--- src/rtl/vga_pixel_to_cell.sv ---
`default_nettype none
// ============================================================================
// vga_pixel_to_cell: decodes a VGA pixel (linha, coluna) into the 8x8 grid cell
// it falls in, walking columns then rows with running border accumulators.
// Revision 1.0 - initial release
// ============================================================================
module vga_pixel_to_cell #(
  parameter int X0     = 16,
  parameter int XPITCH = 62,
  parameter int CELL_W = 49,
  parameter int Y0     = 16,
  parameter int YPITCH = 57,
  parameter int CELL_H = 54,
  parameter int N      = 8
) (
  input  logic        clk,
  input  logic        rst_n,
  input  logic        req,
  input  logic [9:0]  linha,
  input  logic [9:0]  coluna,
  output logic        busy,
  output logic        done,
  output logic        hit,
  output logic [19:0] celula
);

  localparam logic [1:0]  c_IDLE    = 2'd0;
  localparam logic [1:0]  c_SCAN_X  = 2'd1;
  localparam logic [1:0]  c_SCAN_Y  = 2'd2;
  localparam logic [1:0]  c_DONE    = 2'd3;
  localparam logic [10:0] c_X0      = 11'(X0);
  localparam logic [10:0] c_XPITCH  = 11'(XPITCH);
  localparam logic [10:0] c_CELL_W  = 11'(CELL_W);
  localparam logic [10:0] c_Y0      = 11'(Y0);
  localparam logic [10:0] c_YPITCH  = 11'(YPITCH);
  localparam logic [10:0] c_CELL_H  = 11'(CELL_H);
  localparam logic [3:0]  c_N       = 4'(N);

  logic [1:0]  state_q, state_d;
  logic [3:0]  idx_q, idx_d;
  logic [10:0] acc_q, acc_d;
  logic [9:0]  lin_q, lin_d;
  logic [9:0]  col_q, col_d;
  logic [3:0]  xcell_q, xcell_d;
  logic        hit_q, hit_d;
  logic [19:0] celula_q, celula_d;

  logic [10:0] w_coord;
  logic [10:0] w_ext;
  logic        w_match;
  logic        w_last;

  // 11-bit compare keeps border+extent from wrapping
  assign w_coord = (state_q == c_SCAN_X) ? {1'b0, col_q} : {1'b0, lin_q};
  assign w_ext   = (state_q == c_SCAN_X) ? c_CELL_W : c_CELL_H;
  assign w_match = (w_coord > acc_q) && (w_coord < (acc_q + w_ext));
  assign w_last  = (idx_q == c_N);

  always_ff @(posedge clk or negedge rst_n) begin
    if (!rst_n) begin
      state_q <= c_IDLE;
    end else begin
      state_q <= state_d;
    end
  end

  always_comb begin
    state_d = state_q;
    case (state_q)
      c_IDLE:   if (req) state_d = c_SCAN_X;
      c_SCAN_X: begin
        if (w_match)     state_d = c_SCAN_Y;
        else if (w_last) state_d = c_DONE;
      end
      c_SCAN_Y: if (w_match || w_last) state_d = c_DONE;
      default:  state_d = c_IDLE;
    endcase
  end

  always_comb begin
    busy   = (state_q == c_SCAN_X) || (state_q == c_SCAN_Y);
    done   = (state_q == c_DONE);
    hit    = hit_q;
    celula = celula_q;
  end

  always_comb begin
    idx_d    = idx_q;
    acc_d    = acc_q;
    lin_d    = lin_q;
    col_d    = col_q;
    xcell_d  = xcell_q;
    hit_d    = hit_q;
    celula_d = celula_q;
    case (state_q)
      c_IDLE: begin
        if (req) begin
          lin_d    = linha;
          col_d    = coluna;
          idx_d    = 4'd1;
          acc_d    = c_X0;
          xcell_d  = 4'd0;
          hit_d    = 1'b0;
          celula_d = 20'd0;
        end
      end
      c_SCAN_X: begin
        if (w_match) begin
          xcell_d = idx_q;
          idx_d   = 4'd1;
          acc_d   = c_Y0;
        end else if (!w_last) begin
          idx_d = idx_q + 4'd1;
          acc_d = acc_q + c_XPITCH;
        end
      end
      c_SCAN_Y: begin
        if (w_match) begin
          hit_d    = 1'b1;
          celula_d = {9'd0, idx_q, xcell_q, 3'd0};
        end else if (!w_last) begin
          idx_d = idx_q + 4'd1;
          acc_d = acc_q + c_YPITCH;
        end
      end
      default: ;
    endcase
  end

  always_ff @(posedge clk or negedge rst_n) begin
    if (!rst_n) begin
      idx_q    <= 4'd0;
      acc_q    <= 11'd0;
      lin_q    <= 10'd0;
      col_q    <= 10'd0;
      xcell_q  <= 4'd0;
      hit_q    <= 1'b0;
      celula_q <= 20'd0;
    end else begin
      idx_q    <= idx_d;
      acc_q    <= acc_d;
      lin_q    <= lin_d;
      col_q    <= col_d;
      xcell_q  <= xcell_d;
      hit_q    <= hit_d;
      celula_q <= celula_d;
    end
  end

endmodule
`default_nettype wire

--- config.mk ---
export PLATFORM = asap7
export DESIGN_NAME = vga_pixel_to_cell
export DESIGN_NICKNAME = d
export VERILOG_FILES = /design/src/rtl/vga_pixel_to_cell.sv
export SDC_FILE = /design/constraint.sdc
export NUM_CORES = 1
export LEC_CHECK = 0
export BUFFER_PORTS_ARGS = -buffer_cell BUFx4_ASAP7_75t_R
export CAP_MARGIN = 20
export CORE_MARGIN = 1.5
export CORE_UTILIZATION = 54
export CORNER = BC
export CTS_BUF_LIST = BUFx8_ASAP7_75t_R BUFx16f_ASAP7_75t_R
export CTS_CLUSTER_DIAMETER = 25
export DETAILED_ROUTE_END_ITERATION = 8
export HOLD_SLACK_MARGIN = 3.0
export PLACE_DENSITY_LB_ADDON = 0.15
export SYNTH_ARGS = -nofsm -noshare
export SYNTH_HDL_FRONTEND = slang
export SYNTH_SLANG_ARGS = --single-unit
--- constraint.sdc ---
# times in ps, capacitances in fF
create_clock -name clk -period 330 [get_ports clk]
set_input_delay 82.5 -clock clk [delete_from_list [all_inputs] [get_ports clk]]
set_output_delay 82.5 -clock clk [all_outputs]
set_load 0.5 [all_outputs]
==> results of run 1 <==
power groups by stage:
| stage | registers (mW) | clock network [mW] | logic, mW |
|---|---|---|---|
| after CTS | 0.420 | 0.156 | 1.75 |
| after global routing | 0.426 | 0.163 | 1.87 |
| final | 0.420 | 0.154 | 1.81 |
| after floorplan | 0.409 | 0 | 1.37 |
| after global placement | 0.426 | 0 | 1.66 |
| after detailed placement | 0.427 | 0 | 1.67 |
registers in the layout, summed over array words and instances, names as in the netlist:
register	flops
acc_q	11
col_q	10
lin_q	10
celula	8
idx_q	4
xcell_q	4
state_q	2
hit	1
repair_timing:
| action | in CTS | in global routing |
|---|---|---|
| pin swaps | 18 | 9 |
| setup endpoints to repair | 16 | 15 |
| gates cloned | 1 | 0 |
| setup buffers | 9 | 5 |
| resized for setup | 16 | 5 |
synthesized netlist by cell type (all sizes together), types with 3 or more instances:
cell type | count | area (um^2)
OAI21 | 20 | 2.33
BUF | 43 | 3.59
AO221 | 6 | 0.875
INV | 32 | 1.44
MAJ | 5 | 0.656
NAND2 | 25 | 2.19
AO32 | 4 | 0.467
AND2 | 14 | 1.22
AND4 | 6 | 0.612
AO21 | 46 | 4.02
OA211 | 13 | 1.52
XNOR2 | 16 | 2.57
AO22 | 3 | 0.394
OR2 | 10 | 0.875
AOI211 | 5 | 0.875
NAND3 | 3 | 0.481
AOI21 | 11 | 1.28
DFFASRHQN | 50 | 19.0
NOR2 | 17 | 1.49
OA21 | 29 | 2.96
AND3 | 24 | 2.11
OR4 | 13 | 1.34
OR3 | 26 | 2.29
logic make-up (layout without fill, tap and decap cells):
group	Yosys count	in the layout	synth area share (%)
AO/OA/AOI/OAI	148	148	29.3
XOR/XNOR	18	18	4.99
adder cells (fa/ha/maj)	5	5	1.13
buffers and inverters	75	147	8.70
flip-flops	50	50	32.8
other	2	62	0.151
AND/OR/NAND/NOR	143	143	23.0
path summary, 6_finish.rpt:
kind | start | end | slack [ps] | depth (start not counted)
setup / recovery | acc_q[1] | acc_q[6] | -3 | 14
hold / removal | xcell_q[2] | xcell_q[2] | 37 | 1
setup reg to reg | acc_q[1] | acc_q[6] | -3 | 14
hold reg to reg | xcell_q[2] | xcell_q[2] | 37 | 1
max in group asynchronous | rst_n | acc_q[0] | 245 | 1
min in group asynchronous | rst_n | lin_q[9] | 55 | 1
cell usage in the layout (no fill, tap or decap), drive strengths merged:
master and count:
BUF 112, DFFASRHQN 50, TIEHI 50, AO21 46
INV 35, OA21 29, OR3 26, NAND2 25
AND3 24, OAI21 20, NOR2 17, XNOR2 16
AND2 14, OA211 13, OR4 13, TIELO 12
AOI21 11, OR2 10, AND4 6, AO221 6
AOI211 5, MAJ 5, AO32 4, NAND3 3
AO22 3, OR5 2, OA31 2, XOR2 2
OA221 2, NOR3 2, OA22 2, AO211 1
AO31 1, AND5 1, AO222 1, OA33 1
AOI221 1
metal layers:
layer | vias up | part of all wire, %
M4 | 35 | 9.7
M5 | 0 | 3.0
M6 | 0 | 0
M1 | 1759 | -
M2 | 2510 | 38
M7 | - | 0
M3 | 305 | 49
worst max-delay path: cells and delay by family (launching register included):
kind	cells	cell delay, ps
buffers and inverters	3	54
flip-flops	1	45
AND/OR/NAND/NOR	2	43
XOR/XNOR	1	19
AO/OA/AOI/OAI	8	168
layout make-up:
type,count,area (um^2)
multi-input combinational,314,34.3
fill,537,31.8
sequential,50,19.0
timing repair buffer,107,10.5
tie,62,2.71
tap,74,2.16
inverter,32,1.47
clock buffer,5,0.875
clock inverter,3,0.233
stage by stage:
step / hold slack [ps] / total power, mW / instances / util [%] / setup TNS, ps
after floorplan: 36.2 / 1.78 / 501 / - / -40.2
after detailed placement: 37.5 / 2.10 / 624 / 66.0 / -75.4
after global placement: 37.5 / 2.09 / 624 / 66.0 / -35.9
final: 37.3 / 2.38 / 647 / 69.1 / -10.0
after CTS: 37.7 / 2.32 / 642 / 68.6 / -2.76
after global routing: 38.9 / 2.45 / 647 / 69.1 / -63.3
==> summary.md, run 1 <==
| Metric | Value |
|---|---|
| Slew @ Worst Pin | `101 ps` |
| DR WL/cell | `between 1.5 and 2 um` |
| Pwr/cell area | `about 33000 mW/mm^2` |
| Post-Route WL | `about 1200 um` |
| Largest net degree at the start of global routing | `51` |
| Die H | `approximately 13 um` |
| Worst-skew pair later-pin latency | `39 ps` |
| Switching pwr | `slightly above 1 mW` |
| # setup viols final | `5` |
| Worst setup SP type | `flop` |
| Internal power | `approximately 1.4 mW` |
| Remaining antenna violation count after routing | `0` |
| Register share of total power | `17.6%` |
| Ys async rst share | `between 90% and 100%` |
| Final worst slack | `-3.05 ps` |
| M4 WL post-DR | `between 100 and 150 um` |
| Final hold viol count | `0` |
| Drt initial violations | `around 110` |
| Starting Density | `a little under three fifths` |
| Worst EP arrival | `369 ps` |
| Design area | `71.2 um^2` |
| Die width | `13.3 um` |
| ANT cells | `0` |
| Worst Setup End Kind | `flop` |
| CORE AREA | `between 100 and 150 um^2` |
| Post-layout minimum cycle time | `around 330 ps` |
| Hold Buf Count CTS | `0` |
| Via count | `about 4600` |
| Row Count | `37` |
| I/O pin cnt | `46` |
| Cells after Synth | `between 400 and 500` |
| Post-Place Worst Slack | `-11.8 ps` |
| Root Buffer Master | `BUFx8` |
| Placed cell areas | `68.0 um^2` |
| Failing checks | `setup timing` |
| GR Util M3 | `between 10% and 20%` |
| Register area share after synthesis | `32.8%` |
| Wire length on M2 | `472 um` |
| Max rail drop VDD | `approximately 14 mV` |
| Max-cap viol count | `0` |
| Clk slew on worst S/H paths | `roughly 16 ps` |
| #FFs+latches synth | `50` |
| TritonCTS clock tree | `done` |
| DRC | `0` |
| Crit-path max FO | `5` |
| Most used DFF post-synth | `DFFASRHQNx1` |
| DIE AREA | `about 180 um^2` |
| Global Route M2 Usage | `about a fifth` |
| Clock power frac | `6.5%` |
| Critical path's largest stage delay | `45 ps` |
| Clock skew | `between 3 and 4 ps` |
| GR Util M4 | `1.93%` |
| Vias in the first global route | `~4100` |
| Worst slew margin | `68.5%` |
| GRT Util Overall | `between 8 and 9%` |
| Total clock sinks | `50` |
| Max stage delay cell, worst path | `DFFASRHQNx1` |
| Post-detail-place hpwl | `971 um` |
| Gate power share | `between 70% and 80%` |
| Layout area overhead | `23.2%` |
| Cell variety after synth | `between 40 and 50` |
| Fmax achieved | `3000 MHz` |
| Required @ worst endpoint | `around 370 ps` |
| Fin crit share | `101%` |
| Fin. max-slew vios | `0` |
| Fin nets | `about 600` |
| Share of cells above drive strength 1 | `around two fifths` |
| DR pass1 iterations | `4` |
| Vias per cell | `7.12` |
| Hold Path Class | `flop to flop` |
| Mean post-synth cell area | `roughly 0.13 um^2` |
| CTS max path bufs | `2` |
| Leakage | `around 42 nW` |
| Net Sw Frac | `a little over two fifths` |
| Cell Chain, Critical Path | `BUFx3 -> BUFx6f -> XOR2x2 -> OR4x1 -> OA21x2 -> AO21x1 -> AO222x2 -> AO22x2 -> OR2x6 -> AO21x1 -> OA211x2 -> BUFx3 -> AO221x1 -> OA21x2` |
| Htree depth | `2` |
| Status | `finished with violations` |
| Layer with the highest usage | `M2` |
| RSZ-0062 raised after global routing | `yes` |
| Port-buffer cells | `33` |
| YS warnings | `1` |
| Syn Std Cell Area | `57.8 um^2` |
| CTS Buf Count | `5` |
| Critical path type | `flop to flop` |
| M3 WL | `around 620 um` |
| Grt ovf | `0` |
| Placer Congestion | `roughly 0.56` |
| First-pass GRT wire length | `between 2000 and 2500 um` |
(Power assumes the default switching activity.)
==> run 2, diff against run 1 <==
--- a/config.mk
+++ b/config.mk
@@ -8,9 +8,9 @@
 export BUFFER_PORTS_ARGS = -buffer_cell BUFx4_ASAP7_75t_R
 export CAP_MARGIN = 20
 export CORE_MARGIN = 1.5
-export CORE_UTILIZATION = 54
+export CORE_UTILIZATION = 55
 export CORNER = BC
-export CTS_BUF_LIST = BUFx8_ASAP7_75t_R BUFx16f_ASAP7_75t_R
+export CTS_BUF_LIST = BUFx2_ASAP7_75t_R
 export CTS_CLUSTER_DIAMETER = 25
 export DETAILED_ROUTE_END_ITERATION = 8
 export HOLD_SLACK_MARGIN = 3.0
==> run 2 against run 1 <==
Against the previous run:
- combinational power down 3%
- via count shrank 2.0%
- sequential power about the same
- first-iteration DRC count up 32%
- hold slack gained 1.1 ps
- the run still ends with setup timing unresolved
- total power decreased by 4.1%
- largest cell class unchanged
- clock power fell by 32%
- cell area is 1.8% lower
- core utilization decreased by 0.51 points
- clock skew rose by 2.4 ps
==> summary.md, run 2 (synthesis results as in run 1) <==
| Metric | Value |
|---|---|
| Hold Buf Count CTS | `0 (unchanged)` |
| Starting Density | `56.7% (+0.59 points)` |
| DIE AREA | `176 um^2 (-1.4%)` |
| Total clock sinks | `50 (unchanged)` |
| Row Count | `37 (unchanged)` |
| Vias in the first global route | `4182 (+2.1%)` |
| Worst setup SP type | `flop` |
| Pwr/cell area | `32600 mW/mm^2 (-2.4%)` |
| Clock power frac | `4.6% (-1.9 points)` |
| Worst Setup End Kind | `flop` |
| Register share of total power | `18.3% (+0.7 points)` |
| Layout area overhead | `21.0%` |
| Clock skew | `5.56 ps (+2.36 ps)` |
| Status | `finished with violations` |
| Post-Place Worst Slack | `-9.03 ps (+2.76 ps)` |
| Post-layout minimum cycle time | `346 ps (+13.0 ps)` |
| DR pass1 iterations | `4 (unchanged)` |
| First-pass GRT wire length | `2060 um (+2.5%)` |
| Share of cells above drive strength 1 | `38.3% (-1.8 points)` |
| Clk slew on worst S/H paths | `35 ps (+19 ps)` |
| Worst-skew pair later-pin latency | `44 ps (+6 ps)` |
| Post-Route WL | `1250 um (about the same)` |
| Final worst slack | `-16.0 ps (-13.0 ps)` |
| Drt initial violations | `143 (+32%)` |
| Final hold viol count | `0 (unchanged)` |
| GRT Util Overall | `8.66% (+0.26 points)` |
| Fin crit share | `105% (+3.9 points)` |
| Required @ worst endpoint | `373 ps (+7 ps)` |
| # setup viols final | `16 (+11)` |
| CTS max path bufs | `2 (unchanged)` |
| Reg2reg path depth | `13 (-1)` |
| Max rail drop VDD | `11.7 mV (-14%)` |
| Slew @ Worst Pin | `125 ps (+24.4 ps)` |
| Design area | `70.0 um^2 (-1.8%)` |
| Largest register FFs | `11 (unchanged)` |
| Vias per cell | `7.02 (-1.4%)` |
| Gate power share | `77.1% (+1.2 points)` |
| CORE AREA | `102 um^2 (-1.0%)` |
| Crit-path max FO | `14 (+9)` |
| Htree depth | `2 (unchanged)` |
| Commonest cells after routing, fill and taps aside | `BUFx3, DFFASRHQNx1, TIEHIx1` |
| Grt ovf | `0 (unchanged)` |
| Worst Hold Path EP | `xcell_q[2]` |
| Worst EP arrival | `389 ps (+20 ps)` |
| Placer Congestion | `0.580 (+3.2%)` |
| Inst Count DP | `626 (+0.32%)` |
| Hold Path Class | `flop to flop` |
| DRC | `0 (unchanged)` |
| Final core occ | `68.6% (-0.51 points)` |
| RSZ-0062 raised after global routing | `yes` |
| Port-buffer cells | `33 (unchanged)` |
| TNS Setup | `-141 ps (-130 ps)` |
| Hold_ws | `38.3 ps (+1.06 ps)` |
| Switching pwr | `0.988 mW (-2.1%)` |
| Die H | `13.3 um (-0.70%)` |
| Reg-to-reg endpoint | `acc_q[6]` |
| Remaining antenna violation count after routing | `0 (unchanged)` |
| Non-Filler Instances | `643 (-0.62%)` |
| R2R Setup Slk | `-16 ps (-13 ps)` |
| CTS Buf Count | `5 (unchanged)` |
| Fmax achieved | `2890 MHz (-3.8%)` |
| Commonest non-fill, non-tap cell in the layout | `BUFx3` |
| Tot Pwr | `2.28 mW (-4.1%)` |
| Biggest regs | `acc_q x11, col_q x10, lin_q x10` |
| RR Startpoint | `state_q[1]` |
| Fillers | `567 (+5.6%)` |
| Largest net degree at the start of global routing | `51 (unchanged)` |
| Net Sw Frac | `43.3% (+0.91 points)` |
| Root Buffer Master | `BUFx2` |
| Leakage | `40.0 nW (-4.2%)` |
| Die width | `13.3 um (-0.70%)` |
| Hold path startpoint | `xcell_q[2]` |
| Max-cap viol count | `0 (unchanged)` |
| TritonCTS clock tree | `done` |
| DR WL/cell | `1.94 um (+0.54%)` |
| Fin nets | `591 (-0.67%)` |
| Via count | `4516 (-2.0%)` |
| ANT cells | `0 (unchanged)` |
| I/O pin cnt | `46 (unchanged)` |
| Fin. max-slew vios | `0 (unchanged)` |
| Placed cell areas | `68.3 um^2 (+0.34%)` |
| Critical path type | `flop to flop` |
| WHS Path Cells | `1 (unchanged)` |
| Worst slew margin | `60.9% (-7.6 points)` |
| Reg with most FFs | `acc_q` |
| Failing checks | `setup timing` |
| Post-detail-place hpwl | `986 um (+1.5%)` |
| Internal power | `1.29 mW (-5.7%)` |
-- run 2: how the worst max path moves through the flow --
stage,end,start,depth (start not counted)
5_1_grt,acc_q[3],state_q[1],12
3_3_place_gp,acc_q[8],state_q[1],13
3_5_place_dp,acc_q[6],state_q[1],12
6_report,acc_q[6],state_q[1],13
2_1_floorplan,acc_q[4],acc_q[3],13
4_1_cts,acc_q[4],state_q[1],13
-- run 2: area by class of cell --
class                   count  area (um^2)  share of cell area (%)
inverters                  32         1.44                    2.06
clock buffers               5        0.365                   0.521
multi-input cells         314         34.1                    48.7
well taps                  74         2.16                    3.08
tie cells                  62         2.71                    3.88
clock inverters             3        0.233                   0.333
flip-flops and latches     50         19.0                    27.1
repair buffers            103         10.0                    14.3
-- run 2: metal layers --
layer	GRT usage [%]	wire length [um]	vias up
M6	0	0	0
M2	21.0	482	2470
M5	1.65	24	0
M4	1.94	116	31
M3	17.4	623	264
M1	-	-	1751
M7	0	0	-
-- run 2: timing repair --
| item | in CTS | in global routing |
|---|---|---|
| gates cloned | 1 | 0 |
| setup buffers | 7 | 1 |
| pin swaps | 7 | 2 |
| resized for setup | 3 | 0 |
| setup endpoints to repair | 14 | 23 |
-- run 2: critical path, cell delays in order (launching register included) --
cell         delay, ps
DFFASRHQNx1         56
BUFx3               24
BUFx6f              16
AND3x1              19
OR2x2               21
OA211x2             25
OR4x1               27
AO22x1              22
OR2x2               24
AO21x1              17
OA211x2             30
BUFx6f              20
AO221x1             24
OA21x2              17
-- run 2: power by group through the flow --
| stage | registers, mW | clock network, mW | logic (mW) |
|---|---|---|---|
| 2_1_floorplan | 0.409 | 0 | 1.37 |
| 3_3_place_gp | 0.423 | 0 | 1.67 |
| 3_5_place_dp | 0.424 | 0 | 1.68 |
| 4_1_cts | 0.418 | 0.107 | 1.74 |
| 5_1_grt | 0.425 | 0.114 | 1.82 |
| 6_report | 0.418 | 0.105 | 1.76 |
